File: src/rtl/uart_pkg.sv
`default_nettype none
// ============================================================================
// Module  : uart_pkg
// Purpose : Shared constants and FSM encoding for the UART transmit scheduler.
// Revision: 1.0
// ============================================================================
package uart_pkg;

    localparam int unsigned DEF_DATA_W    = 8;
    localparam int unsigned DEF_STOP_BITS = 1;

    localparam logic UART_IDLE_LVL = 1'b1;

    typedef logic [1:0] uart_state_t;

    localparam uart_state_t ST_IDLE  = 2'd0;
    localparam uart_state_t ST_START = 2'd1;
    localparam uart_state_t ST_DATA  = 2'd2;
    localparam uart_state_t ST_STOP  = 2'd3;

endpackage
`default_nettype wire

File: src/rtl/uart_tx_sched_rr_arbiter.sv
`default_nettype none
// ============================================================================
// Module  : rr_arbiter
// Purpose : Combinational round-robin pick, searching upward from ptr+1.
// Revision: 1.0
// ============================================================================
module rr_arbiter #(
    parameter int NUM_REQ = 4,
    parameter int ID_W    = $clog2(NUM_REQ)
) (
    input  logic [NUM_REQ-1:0] req,
    input  logic [ID_W-1:0]    ptr,
    output logic [NUM_REQ-1:0] grant,
    output logic [ID_W-1:0]    grant_idx,
    output logic               any_req
);

    logic [ID_W-1:0] w_idx;

    always_comb begin
        grant     = '0;
        grant_idx = '0;
        any_req   = 1'b0;
        w_idx     = '0;
        for (int k = 1; k <= NUM_REQ; k++) begin
            w_idx = ID_W'((int'(ptr) + k) % NUM_REQ);
            if (!any_req && req[w_idx]) begin
                any_req      = 1'b1;
                grant[w_idx] = 1'b1;
                grant_idx    = w_idx;
            end
        end
    end

endmodule
`default_nettype wire

File: src/rtl/uart_tx_sched.sv
`default_nettype none
// ============================================================================
// Module  : uart_tx_sched
// Purpose : Round-robin scheduler serialising bytes from NUM_REQ producers
//           onto one 8N1/8N2 UART line, sequencing the baud tick generator.
// Revision: 1.0
// ============================================================================
module uart_tx_sched
    import uart_pkg::*;
#(
    parameter int NUM_REQ   = 4,
    parameter int DATA_W    = DEF_DATA_W,
    parameter int STOP_BITS = DEF_STOP_BITS,
    parameter int ID_W      = $clog2(NUM_REQ)
) (
    input  logic                      clk,
    input  logic                      rst_n,
    input  logic [NUM_REQ-1:0]        req_valid,
    input  logic [NUM_REQ*DATA_W-1:0] req_data,
    output logic [NUM_REQ-1:0]        req_ready,
    input  logic                      baud_tick,
    output logic                      baud_clr,
    output logic                      txd,
    output logic                      busy,
    output logic [ID_W-1:0]           grant_id
);

    localparam int CNT_W = (DATA_W > 1) ? $clog2(DATA_W) : 1;
    localparam int SC_W  = (STOP_BITS > 1) ? $clog2(STOP_BITS) : 1;

    uart_state_t        state_q,    state_d;
    logic [DATA_W-1:0]  shift_q,    shift_d;
    logic [CNT_W-1:0]   bit_cnt_q,  bit_cnt_d;
    logic [SC_W-1:0]    stop_cnt_q, stop_cnt_d;
    logic [ID_W-1:0]    rr_q,       rr_d;
    logic [ID_W-1:0]    grant_id_q, grant_id_d;
    logic               ready_en_q;

    logic [NUM_REQ-1:0] w_grant;
    logic [ID_W-1:0]    w_gidx;
    logic               w_any;
    logic               w_idle;
    logic               w_hs;

    rr_arbiter #(
        .NUM_REQ (NUM_REQ),
        .ID_W    (ID_W)
    ) u_arb (
        .req       (req_valid),
        .ptr       (rr_q),
        .grant     (w_grant),
        .grant_idx (w_gidx),
        .any_req   (w_any)
    );

    assign w_idle = (state_q == ST_IDLE);
    // ready_en_q keeps req_ready low while reset is asserted and for the
    // first cycle after release, so no producer sees an accept during reset.
    assign req_ready = w_grant & {NUM_REQ{w_idle & ready_en_q}};
    assign w_hs      = w_any & (|(req_valid & req_ready));
    assign baud_clr  = w_idle;
    assign busy      = ~w_idle;
    assign grant_id  = grant_id_q;

    always_comb begin
        state_d    = state_q;
        shift_d    = shift_q;
        bit_cnt_d  = bit_cnt_q;
        stop_cnt_d = stop_cnt_q;
        rr_d       = rr_q;
        grant_id_d = grant_id_q;
        case (state_q)
            ST_IDLE: begin
                if (w_hs) begin
                    for (int i = 0; i < NUM_REQ; i++) begin
                        if (w_grant[i]) begin
                            shift_d = req_data[i*DATA_W +: DATA_W];
                        end
                    end
                    rr_d       = w_gidx;
                    grant_id_d = w_gidx;
                    state_d    = ST_START;
                end
            end
            ST_START: begin
                if (baud_tick) begin
                    bit_cnt_d = '0;
                    state_d   = ST_DATA;
                end
            end
            ST_DATA: begin
                if (baud_tick) begin
                    shift_d   = shift_q >> 1;
                    bit_cnt_d = bit_cnt_q + 1'b1;
                    if (bit_cnt_q == CNT_W'(DATA_W - 1)) begin
                        stop_cnt_d = '0;
                        state_d    = ST_STOP;
                    end
                end
            end
            ST_STOP: begin
                if (baud_tick) begin
                    if (stop_cnt_q == SC_W'(STOP_BITS - 1)) begin
                        state_d = ST_IDLE;
                    end else begin
                        stop_cnt_d = stop_cnt_q + 1'b1;
                    end
                end
            end
            default: state_d = ST_IDLE;
        endcase
    end

    always_comb begin
        txd = UART_IDLE_LVL;
        case (state_q)
            ST_START: txd = ~UART_IDLE_LVL;
            ST_DATA:  txd = shift_q[0];
            default:  txd = UART_IDLE_LVL;
        endcase
    end

    always_ff @(posedge clk or negedge rst_n) begin
        if (!rst_n) begin
            state_q    <= ST_IDLE;
            shift_q    <= '0;
            bit_cnt_q  <= '0;
            stop_cnt_q <= '0;
            rr_q       <= ID_W'(NUM_REQ - 1);
            grant_id_q <= '0;
            ready_en_q <= 1'b0;
        end else begin
            state_q    <= state_d;
            shift_q    <= shift_d;
            bit_cnt_q  <= bit_cnt_d;
            stop_cnt_q <= stop_cnt_d;
            rr_q       <= rr_d;
            grant_id_q <= grant_id_d;
            ready_en_q <= 1'b1;
        end
    end

endmodule
`default_nettype wire

File: config.mk
export PLATFORM = ihp-sg13g2
export DESIGN_NAME = uart_tx_sched
export DESIGN_NICKNAME = d
export VERILOG_FILES = /design/src/rtl/uart_pkg.sv /design/src/rtl/uart_tx_sched_rr_arbiter.sv /design/src/rtl/uart_tx_sched.sv
export SDC_FILE = /design/constraint.sdc
export NUM_CORES = 1
export LEC_CHECK = 0
export BUFFER_PORTS_ARGS = -buffer_cell sg13g2_buf_1
export CORE_MARGIN = 17
export CORE_UTILIZATION = 50
export DETAILED_ROUTE_END_ITERATION = 10
export GPL_TIMING_DRIVEN = 0
export PLACE_DENSITY = 0.77
export RECOVER_POWER = 50
export SKIP_CTS_REPAIR_TIMING = 1
export SLEW_MARGIN = 15
export SYNTH_ARGS = -nofsm -noshare
export SYNTH_HDL_FRONTEND = slang
export SYNTH_HIERARCHICAL = 1
export SYNTH_SLANG_ARGS = --single-unit
File: constraint.sdc
create_clock -name clk -period 2 [get_ports clk]
set_clock_uncertainty 0.05 [all_clocks]
set_input_delay 0.2 -clock clk [delete_from_list [all_inputs] [get_ports clk]]
set_output_delay 0.2 -clock clk [all_outputs]
set_load 0.02 [all_outputs]
Word level (Yosys, flattened, before mapping) --
Index checks and enable logic that the tools add are counted.
Storage, ports and cells: bits in registers 19, input port bits 39, output and inout bits 9, logic and storage cells 111
Cells by class: add/sub/neg operators 6, magnitude comparators 8, equal/unequal tests 11, muxes and demuxes 51, bitwise gates (word level) 8, reductions and logical operators 20
Operators by type and width (number):
- 2-to-1 mux 8 bit | 6
- 2-to-1 mux 2 bit | 10
- 2-to-1 mux 1 bit | 16
- 2-to-1 mux 4 bit | 4
- one-hot mux 8 bit (2 select lines) | 1
- less-than comparator 2 x 3 -> 1 bit, second input constant | 4
- bitwise OR 4 bit | 3
- != test 2 bit, second input constant | 5
- AND 4 bit | 2
- binary-select mux 1 bit (select 2 bit) | 4
- demux 1 bit (select 2 bit) | 4
- >= comparator 2 x 1 -> 1 bit, second input constant | 4
- one-hot mux 2 bit (4 select lines) | 1
- AND reduction 4 bit | 2
- logical AND 1 bit | 7
- 2-to-1 mux 3 bit | 2
- one-hot mux 3 bit (2 select lines) | 1
- AND reduction 6 bit | 1
- nonzero test 2 bit | 3
- != test 5 bit, second input constant | 1
- adder 2 x 1 -> 2 bit, second input constant | 2
- adder 2 bit, second input constant | 2
- == test 2 bit, second input constant | 2
- one-hot mux 1 bit (2 select lines) | 2
- other kinds (12) | 15

Logic depth before layout (Yosys ltp) --
Gate-level depths: netlist of the first run.
depth in word-level cells 19, depth in mapped cells 11, depth with buffers taken out 9

By module --
Netlist of the first run, hierarchy kept.
Modules (own cells, without submodules):
- uart_tx_sched | times used 1, cells an instance 143, area each 2167.8 um2, sequential area each 881.8 um2
- rr_arbiter | times used 1, cells an instance 37, area each 342.9 um2, sequential area each 0.0 um2

Worst setup path after synthesis of the first run --
No wires, ideal clock.
kind reg2reg, from register rr_q[1], to register shift_q[0], library setup time 0.122 ns, arrival 1.236 ns, required time 1.828 ns, path slack 0.592 ns, stages on the path, launching flop included 12, path buffers 3, period minus slack after synthesis 1.408 ns, cells stage by stage dfrbpq_1 inv_1 buf_8 nor2b_1 o21ai_1 a21oi_1 buf_2 a22oi_1 a21oi_2 o21ai_1 buf_4 mux2_1
Between the ends: cells in the longest elaborated chain, start to end 19, elaborated cells between the ends (all ways) 61, those cells by class add/sub: 4; order compare: 8; eq/ne: 2; mux: 29; bitwise: 6; reduce/logical: 12
Ends and longest elaborated chain:
- start: declaration | RTL line uart_tx_sched.sv:35 | logic [ID_W-1:0] rr_q, rr_d;
- start signal: assignment | RTL line uart_tx_sched.sv:129 | rr_q <= ID_W'(NUM_REQ - 1);
- start signal: assignment | RTL line uart_tx_sched.sv:137 | rr_q <= rr_d;
- parallel branches: the longest is 12 deep, another holds less-than comparator 2 x 3 -> 1 bit
- 2-to-1 mux 4 bit * | RTL line uart_tx_sched_rr_arbiter.sv:27 | if (!any_req && req[w_idx]) begin
- via w_grant[3] | RTL line uart_tx_sched.sv:39 | logic [NUM_REQ-1:0] w_grant;
- AND 4 bit | RTL line uart_tx_sched.sv:59 | assign req_ready = w_grant & {NUM_REQ{w_idle & ready_en_q}};
- AND 4 bit | RTL line uart_tx_sched.sv:60 | assign w_hs = w_any & (|(req_valid & req_ready));
- OR reduction 4 bit | RTL line uart_tx_sched.sv:60
- AND 1 bit | RTL line uart_tx_sched.sv:60
- != test 2 x 1 -> 1 bit (no source line)
- AND reduction 4 bit (no source line)
- end signal: assignment | RTL line uart_tx_sched.sv:134 | shift_q <= shift_d;
- end: declaration | RTL line uart_tx_sched.sv:32 | logic [DATA_W-1:0] shift_q, shift_d;
Mark *: on every way through the listed nets, which the timed path passes. The select of a mux whose other input is x is not followed. A chain may end at the register's enable or synchronous reset.

Worst setup path in the final report of the first run --
from register rr_q[1], to output port req_ready[2]
Between the ends: cells in the longest elaborated chain, start to end 14, elaborated cells between the ends (all ways) 49, those cells by class add/sub: 4; order compare: 8; mux: 23; bitwise: 4; reduce/logical: 10
Ends and longest elaborated chain:
- parallel branches: the longest is 12 deep, another holds less-than comparator 2 x 3 -> 1 bit
- 2-to-1 mux 4 bit * | RTL line uart_tx_sched_rr_arbiter.sv:27
- via w_grant[2] | RTL line uart_tx_sched.sv:39
- AND 4 bit * | RTL line uart_tx_sched.sv:59
- end: declaration | RTL line uart_tx_sched.sv:20 | output logic [NUM_REQ-1:0] req_ready,
Marks and branches as above.

==> results of run 1 <==
==> power groups by stage <==
stage | clock [mW] | combinational, mW | sequential, mW
after floorplan | 0 | 0.652 | 0.807
after global placement | 0 | 0.826 | 0.810
after detailed placement | 0 | 0.874 | 0.814
after CTS | 0.180 | 0.880 | 0.810
after global routing | 0.196 | 0.980 | 0.827
final | 0.175 | 0.885 | 0.809
==> placed cells by master, fill, tap and decap left out, types with 8 or more instances in the layout <==
cell type,synthesis,final
a21oi_1,25,25
a22oi_1,13,13
buf_1,5,60
buf_2,3,8
dfrbpq_1,18,18
inv_1,25,27
mux2_1,17,17
nand2_1,8,8
nor2_1,8,8
o21ai_1,22,22
==> flip-flops by register name, indices dropped and copies added, names as in the netlist <==
name,count
bit_cnt_q,3
grant_id,2
ready_en_q,1
rr_q,2
state_q,2
shift_q,8
==> worst min path at each step <==
stage                     startpoint      endpoint  slack, ns  cells past startpoint
final                      baud_tick  bit_cnt_q[0]       0.20                      4
after floorplan              rr_q[0]       rr_q[0]       0.23                      2
after CTS                  baud_tick  bit_cnt_q[0]       0.20                      4
after global placement       rr_q[1]       rr_q[1]       0.24                      2
after detailed placement     rr_q[0]       rr_q[0]       0.25                      2
after global routing       baud_tick  bit_cnt_q[0]       0.21                      4
==> routing by layer <==
layer | up-vias | global-route usage, % | wire length [µm]
Metal5 | - | 0 | 0
Metal4 | 0 | 0 | 74
Metal3 | 29 | 10.2 | 2190
Metal2 | 640 | 18.6 | 3030
Metal1 | 765 | - | -
==> metrics by stage <==
step | instance area [µm²] | util, %
floorplan | 2510 | -
global placement | 2840 | 59.3
detailed placement | 2950 | 61.4
CTS | 3030 | 63.1
global route | 3040 | 63.3
finish | 3040 | 63.3
==> logic make-up after synthesis <==
logic type,after synthesis
AO/OA/AOI/OAI,64
XOR/XNOR,1
buffers and inverters,38
flip-flops,18
multiplexers,20
other,1
AND/OR/NAND/NOR,38
==> cells in the mapped netlist (2+ instances only) <==
master	instances	area, µm²
dfrbpq_1	18	882
buf_1	5	36.3
buf_2	3	27.2
nor2_1	8	58.1
nand2_1	8	58.1
and2_1	7	63.5
nand2_2	3	32.7
a221oi_1	2	29.0
inv_8	2	36.3
nor3_1	2	18.1
mux2_2	3	59.9
mux2_1	17	308
o21ai_1	22	200
nand3_1	2	18.1
inv_1	25	136
a21oi_1	25	227
a22oi_1	13	141
nor2b_1	2	18.1
nand2b_1	2	18.1
==> worst max-delay path: cells and delay by family (launching register included) <==
kind / cells / cell delay [ns]
AOI/OAI and AO/OA: 1 / 0.16
buffers and inverters: 8 / 0.88
DFF: 1 / 0.19
and+or+nand+nor: 3 / 0.20
==> layout make-up <==
cell class,count,area [µm²],area share (%)
clock buffer,5,72.6,2.39
clock inverter,2,10.9,0.358
sequential,18,882,29.0
multi-input combinational,123,1340,44.1
tie,1,7.26,0.239
inverter,28,180,5.91
timing repair buffer,60,445,14.6
buffer,10,102,3.34
==> flow_summary.toml, run 1 <==
[critical_path]
critical_path_required_ns = 1.75
worstSetupStartpoint = "rr_q[1]"
crit_chain = "inv_1, buf_8, buf_2, nand2_2, nand2_2, a221oi_1, buf_2, buf_2, buf_1, buf_2, and2_1, buf_1"
slowest_delay_ns = 0.19
arrival_ns = 1.61
reg2reg_depth = 14
worst-path-max-fanout = 8
crit_end = "req_ready[2]"
crit_path_start_kind = "register"
cp_slowest_cell = "dfrbpq_1"
crit_path_end_kind = "primary output"
worst-setup-path-type = "register to primary output"
r2r_end = "shift_q[0]"
r2r_slack_ns = 0.21
cp_common_cell = "buf_2"
r2r_start = "rr_q[1]"

[yosys]
synth_comb_area_leader = "compound AO/OA/AOI/OAI gates"
synth_seq_cells = 18
synthSimpleGateAreaFrac_pct = 13.3
yosys_warnings = 4
avgSynthCellArea_um2 = 14.0
synth_xor_area_share_pct = 0.578
postSynthNetCount = 219
syn_inst = 180
ys_types = 30
synth_compound_area_share_pct = 24.8
yosys_most_used_dff = "dfrbpq_1"
muxShareOfSynthArea_pct = 14.7
synth.cell_area_um2 = 2510
yosysSeqAreaShare_pct = 35.1

[power_and_ir_drop]
p_seq_share_pct = 43.3
swShare_pct = 33.5
power_density_nw_per_um2 = 615
p_int_mw = 1.24
ir_worst_vdd_uv = 8270
combPwrFrac_pct = 47.3
pwr-share-clk_pct = 9.4
power_switching_mw = 0.627
p_leak_nw = 124
power_mw = 1.87

[clock_tree]
cts_htree_levels = 2
numCtsBuffers = 5
cts_buffer_depth = 2
cts_num_sinks = 18
cts_root_buffer = "buf_4"
cts_tree = "built"
clk_latency_ns = 0.18
cts.clk_slew.worst_paths_ns = 0.04

[sta]
totalNegativeSetupSlack_ns = 0
setup_viol = 0
hold_viol_final = 0
drv_slew = 0
max_freq_mhz = 536
finalWorstSetupSlack_ns = 0.136
fanout_violations = 0
max_slew.worst_pin.slew_ns = 0.227
period_minus_slack_ns = 1.86
slew_headroom_pct = 90.9
holdWs_ns = 0.201
timing.final.crit_share_pct = 93.2
rsz0062_at_grt = "false"

[placed_design]
hpwl_um = 4310
pre_cts_ws_ns = 0.0726
gp_congestion = 0.476
placedCellCount = 240
io_buffer_count = 46

[route]
routed_wl_um = 5300
vias_per_cell = 5.81
vias = 1434
routedWlPerCell_um = 21.4
firstDrtPassIters = 4
drtIter0Drc = 81
drc_errors = 0
drtAntennaViolNets = 0

[floorplan]
start_util_pct = 52.3
die_x_um = 105
dieArea_um2 = 11000
pin_count = 48
num_tap_cells = 0
core_area_um2 = 4800
fp.dieH_um = 105
row_count = 18

[run]
maxCapViolCount = 0

[finish]
nets = 286
layout-drive-gt1-share_pct = 10.1
finalNonFillerCells = 247
fillers = 278
n_antenna_cell = 0
synthToLayoutAreaGrowth_pct = 21.0

[grt]
grt_pass1_vias = 1434
grt_use_total_pct = 6.93
grt.overflow.total = 0
grt_first_pass_wirelength_um = 8570
grt_max_degree = 9
grt_antenna_before_repair = 0

[worst_hold_path]
hp-class = "input pin to register"

[run_status]
status = "complete, no violations"
Power figures use the tool's default switching activity.
==> run 2: changes to the inputs <==
--- a/config.mk
+++ b/config.mk
@@ -5,8 +5,9 @@
 export SDC_FILE = /design/constraint.sdc
 export NUM_CORES = 1
 export LEC_CHECK = 0
+export ABC_CLOCK_PERIOD_IN_PS = 2000
 export BUFFER_PORTS_ARGS = -buffer_cell sg13g2_buf_1
-export CORE_MARGIN = 17
+export CORE_MARGIN = 25
 export CORE_UTILIZATION = 50
 export DETAILED_ROUTE_END_ITERATION = 10
 export GPL_TIMING_DRIVEN = 0
==> constraint.sdc (replaced) <==
create_clock -name clk -period 2 [get_ports clk]
set_clock_uncertainty 0.05 [all_clocks]
set_input_delay 0.5 -clock clk [delete_from_list [all_inputs] [get_ports clk]]
set_output_delay 0.5 -clock clk [all_outputs]
set_load 0.02 [all_outputs]
==> flow_summary.toml, run 2 (same netlist as run 1, synthesis figures left out) <==
[run_status]
status = "complete, no violations"

[power_and_ir_drop]
combPwrFrac_pct = 50.1
pwr-share-clk_pct = 9.0
power_density_nw_per_um2 = 604
ir_worst_vdd_uv = 3670
swShare_pct = 33.2
p_leak_nw = 115
power_switching_mw = 0.662
p_int_mw = 1.33
p_seq_share_pct = 40.9

[grt]
grt_pass1_vias = 1428
grt.overflow.total = 0
grt_use_total_pct = 5.57
grt_first_pass_wirelength_um = 8870
grt_antenna_before_repair = 0
grt_max_degree = 9

[floorplan]
num_tap_cells = 0
start_util_pct = 52.7
fp.dieH_um = 121
die_x_um = 121
dieArea_um2 = 14600
core_area_um2 = 4770
pin_count = 48
row_count = 18

[finish]
design_area_um2 = 3300
final_cell_mix = "buf_1 (64), inv_1 (24), a21oi_1 (24), o21ai_1 (22)"
largestRegisters = "shift_q (8), bit_cnt_q (3)"
synthToLayoutAreaGrowth_pct = 31.4
nets = 299
layout-drive-gt1-share_pct = 16.2
n_antenna_cell = 0
multi_input_area_um2 = 1360
largest_reg_flops = 8
regMostFlops = "shift_q"
fillers = 246
final_common_cell = "buf_1"
seq_area_um2 = 884

[critical_path]
reg2reg_depth = 15
worst-setup-path-type = "input pin to primary output"
worst-path-max-fanout = 8
r2r_end = "shift_q[4]"
r2r_slack_ns = 0.16
critical_path_required_ns = 1.45
crit_path_end_kind = "primary output"
crit_path_start_kind = "input pin"
arrival_ns = 1.41
r2r_start = "rr_q[1]"

[route]
drtIter0Drc = 53
vias = 1481
drtAntennaViolNets = 0
firstDrtPassIters = 4
routed_wl_um = 6060
drc_errors = 0
vias_per_cell = 5.70
routedWlPerCell_um = 23.3

[placed_design]
io_buffer_count = 46
gp_congestion = 0.537
place_area_um2 = 2940
hpwl_um = 4630

[sta]
drv_slew = 0
max_slew.worst_pin.slew_ns = 0.222
slew_headroom_pct = 91.1
totalNegativeSetupSlack_ns = 0
max_freq_mhz = 510
timing.final.crit_share_pct = 98.0
period_minus_slack_ns = 1.96
fanout_violations = 0
setup_viol = 0
hold_viol_final = 0

[clock_tree]
numCtsBuffers = 5
cts_tree = "built"
cts_htree_levels = 2
clk_latency_ns = 0.19
cts.clk_slew.worst_paths_ns = 0.04
cts_num_sinks = 18
cts_buffer_depth = 2
cts_root_buffer = "buf_4"

[worst_hold_path]
hp-class = "register to register"
hold_path_depth = 1
worstHoldStart = "shift_q[7]"
min_to = "shift_q[7]"

[run]
maxCapViolCount = 0
==> run 2: layout make-up <==
| cell class | instances | area share, % |
|---|---|---|
| tie | 1 | 0.220 |
| sequential | 18 | 26.8 |
| timing repair buffer | 73 | 20.0 |
| inverter | 28 | 5.72 |
| multi-input combinational | 123 | 41.1 |
| clock buffer | 5 | 2.20 |
| buffer | 10 | 3.63 |
| clock inverter | 2 | 0.330 |
==> run 2: per-stage QoR <==
step                      util [%]  instances  hold WS [ns]  power, mW  setup WS (ns)
after floorplan                  -        180         0.231       1.46          0.243
after global placement        59.7        226         0.242       1.64         -0.120
after detailed placement      61.6        239         0.244       1.69         -0.304
after CTS                     63.4        246         0.257       1.88         -0.331
after global routing          69.2        260         0.284       2.13        -0.0319
final                         69.2        260         0.265       1.99         0.0393
==> run 2: per-layer routing <==
layer   track usage [%]  vias up  wire length (µm)
Metal1                -      792                 -
Metal2             14.7      667              3450
Metal3             8.36       22              2450
Metal4                0        0               154
Metal5                0        -                 0
==> run 2: worst max path at each step <==
stage / to / from / slack, ns
after CTS: req_ready[2] / rr_q[1] / -0.33
after global placement: req_ready[2] / req_valid[1] / -0.12
after global routing: req_ready[2] / req_valid[0] / -0.03
after detailed placement: req_ready[2] / req_valid[1] / -0.30
final: req_ready[2] / req_valid[0] / 0.04
after floorplan: req_ready[2] / req_valid[1] / 0.24
==> run 2: worst max-delay path: stages <==
cell      delay [ns]
buf_2           0.10
inv_2           0.06
nand2_1         0.05
a221oi_1        0.16
buf_2           0.13
buf_8           0.08
buf_8           0.07
buf_8           0.07
and2_1          0.10
buf_8           0.08
==> run 2: power by group through the flow <==
stage | clock network (mW) | registers, mW | logic (mW)
after CTS | 0.183 | 0.811 | 0.882
final | 0.180 | 0.815 | 0.999
after detailed placement | 0 | 0.813 | 0.876
after floorplan | 0 | 0.807 | 0.652
after global placement | 0 | 0.810 | 0.828
after global routing | 0.196 | 0.830 | 1.10
==> run 3: changes to the inputs <==
--- a/config.mk
+++ b/config.mk
@@ -8,10 +8,10 @@
 export ABC_CLOCK_PERIOD_IN_PS = 2000
 export BUFFER_PORTS_ARGS = -buffer_cell sg13g2_buf_1
 export CORE_MARGIN = 25
-export CORE_UTILIZATION = 50
+export CORE_UTILIZATION = 53
 export DETAILED_ROUTE_END_ITERATION = 10
 export GPL_TIMING_DRIVEN = 0
-export PLACE_DENSITY = 0.77
+export PLACE_DENSITY = 0.81
 export RECOVER_POWER = 50
 export SKIP_CTS_REPAIR_TIMING = 1
 export SLEW_MARGIN = 15
==> flow_summary.toml, run 3 (same netlist as run 1, synthesis figures left out) <==
[run_status]
status = "complete, no violations"

[finish]
final_cell_mix = "buf_1 (55), a21oi_1 (25), inv_1 (24), o21ai_1 (22)"
nets = 290
seq_area_um2 = 884
synthToLayoutAreaGrowth_pct = 27.5
finalNonFillerCells = 251
regMostFlops = "shift_q"
layout-drive-gt1-share_pct = 15.9
fillers = 230
largestRegisters = "shift_q (8), bit_cnt_q (3)"
n_antenna_cell = 0
multi_input_area_um2 = 1350
final_common_cell = "buf_1"
largest_reg_flops = 8

[critical_path]
worst-setup-path-type = "input pin to primary output"
slowest_delay_ns = 0.11
crit_path_start_kind = "input pin"
cp_common_cell = "buf_2"
cp_top_family = "buffers and inverters"
critical_path_required_ns = 1.45
cp_slowest_cell = "buf_4"
crit_chain = "buf_2, nor2_1, o21ai_1, a21oi_1, buf_2, buf_4, buf_2, buf_8, and2_1, buf_8"
arrival_ns = 1.38
worst-path-max-fanout = 8
crit_buf_inv = 6
crit_path_end_kind = "primary output"

[clock_tree]
cts.clk_slew.worst_paths_ns = 0.05
numCtsBuffers = 5
cts_num_sinks = 18
cts_tree = "built"
cts_buffer_depth = 2
cts_root_buffer = "buf_2"
clk_latency_ns = 0.19
cts_htree_levels = 2

[power_and_ir_drop]
ir_worst_vdd_uv = 6830
power_density_nw_per_um2 = 594
power_mw = 1.90
p_leak_nw = 91.9

[placed_design]
pre_cts_ws_ns = -0.286
placedCellCount = 240
hpwl_um = 4580
io_buffer_count = 46
gp_congestion = 0.564

[grt]
grt_use_total_pct = 5.65
grt_antenna_before_repair = 0
grt.overflow.total = 0
grt_max_degree = 9
grt_first_pass_wirelength_um = 9040
grt_pass1_vias = 1483

[sta]
period_minus_slack_ns = 1.93
holdWs_ns = 0.268
fanout_violations = 0
slew_headroom_pct = 90.8
timing.final.crit_share_pct = 96.3
setup_viol = 0
max_slew.worst_pin.slew_ns = 0.231
finalWorstSetupSlack_ns = 0.0740
max_freq_mhz = 519
totalNegativeSetupSlack_ns = 0
drv_slew = 0
hold_viol_final = 0

[floorplan]
dieArea_um2 = 14100
row_count = 17
die_x_um = 119
num_tap_cells = 0
pin_count = 48
fp.dieH_um = 119
start_util_pct = 57.3
core_area_um2 = 4380

[worst_hold_path]
hp-class = "register to register"

[route]
routed_wl_um = 5650
drtAntennaViolNets = 0
drtIter0Drc = 68
vias_per_cell = 5.80
routedWlPerCell_um = 22.5
vias = 1456
firstDrtPassIters = 4
drc_errors = 0

[run]
maxCapViolCount = 0
[run 3: cell count changes in the layout (fill, tap and decap cells not counted)]
cell,change
buf_1,-9
buf_2,+4
buf_4,-4
a21oi_1,+1
a21oi_2,-1
inv_2,+1
inv_4,-1
nor2_1,+1
nor2_2,-1
[run 3: power by group]
| part | internal [mW] | switching [mW] |
|---|---|---|
| clock | 0.0527 | 0.0795 |
| combinational | 0.493 | 0.466 |
| sequential | 0.723 | 0.0874 |
| total | 1.27 | 0.633 |
[run 3: routing by layer]
metal | routed length (µm) | global-route usage, % | vias up
Metal5 | 0 | 0 | -
Metal4 | 165 | 0 | 0
Metal3 | 2430 | 8.72 | 29
Metal2 | 3060 | 14.6 | 651
Metal1 | - | - | 776
[run 3: through the flow]
stage | utilization (%) | instance area (µm²)
2_1_floorplan | - | 2510
3_3_place_gp | 65.0 | 2840
3_5_place_dp | 67.3 | 2950
4_1_cts | 68.6 | 3000
5_1_grt | 73.1 | 3200
6_report | 73.1 | 3200
[run 3: path summary, 6_finish.rpt]
path | endpoint | from | slack, ns | cells after the start
worst max-delay path | req_ready[3] | req_valid[2] | 0.07 | 10
min in group asynchronous | state_q[0] | rst_n | 0.54 | 2
worst min-delay path | rr_q[0] | rr_q[0] | 0.27 | 2
worst min register to register | rr_q[0] | rr_q[0] | 0.27 | 2
worst max register to register | shift_q[4] | rr_q[1] | 0.31 | 14
max in group asynchronous | shift_q[0] | rst_n | 1.05 | 3
[run 3: final cells by class]
| type | instances | area share (%) |
|---|---|---|
| inverter | 28 | 5.78 |
| timing repair buffer | 64 | 18.8 |
| clock inverter | 2 | 0.340 |
| multi-input combinational | 123 | 42.1 |
| tie | 1 | 0.227 |
| sequential | 18 | 27.6 |
| buffer | 10 | 3.74 |
| clock buffer | 5 | 1.42 |
[run 3: worst reg2reg max path: stages (launching register included)]
cell and delay (ns):
dfrbpq_2 0.20, inv_2 0.05, buf_8 0.08, buf_8 0.08, nand2_2 0.04, nand2_2 0.05, a221oi_1 0.14, buf_2 0.12
buf_8 0.08, a22oi_1 0.08, a21oi_2 0.08, buf_1 0.18, o21ai_1 0.09, buf_4 0.11, mux2_1 0.15
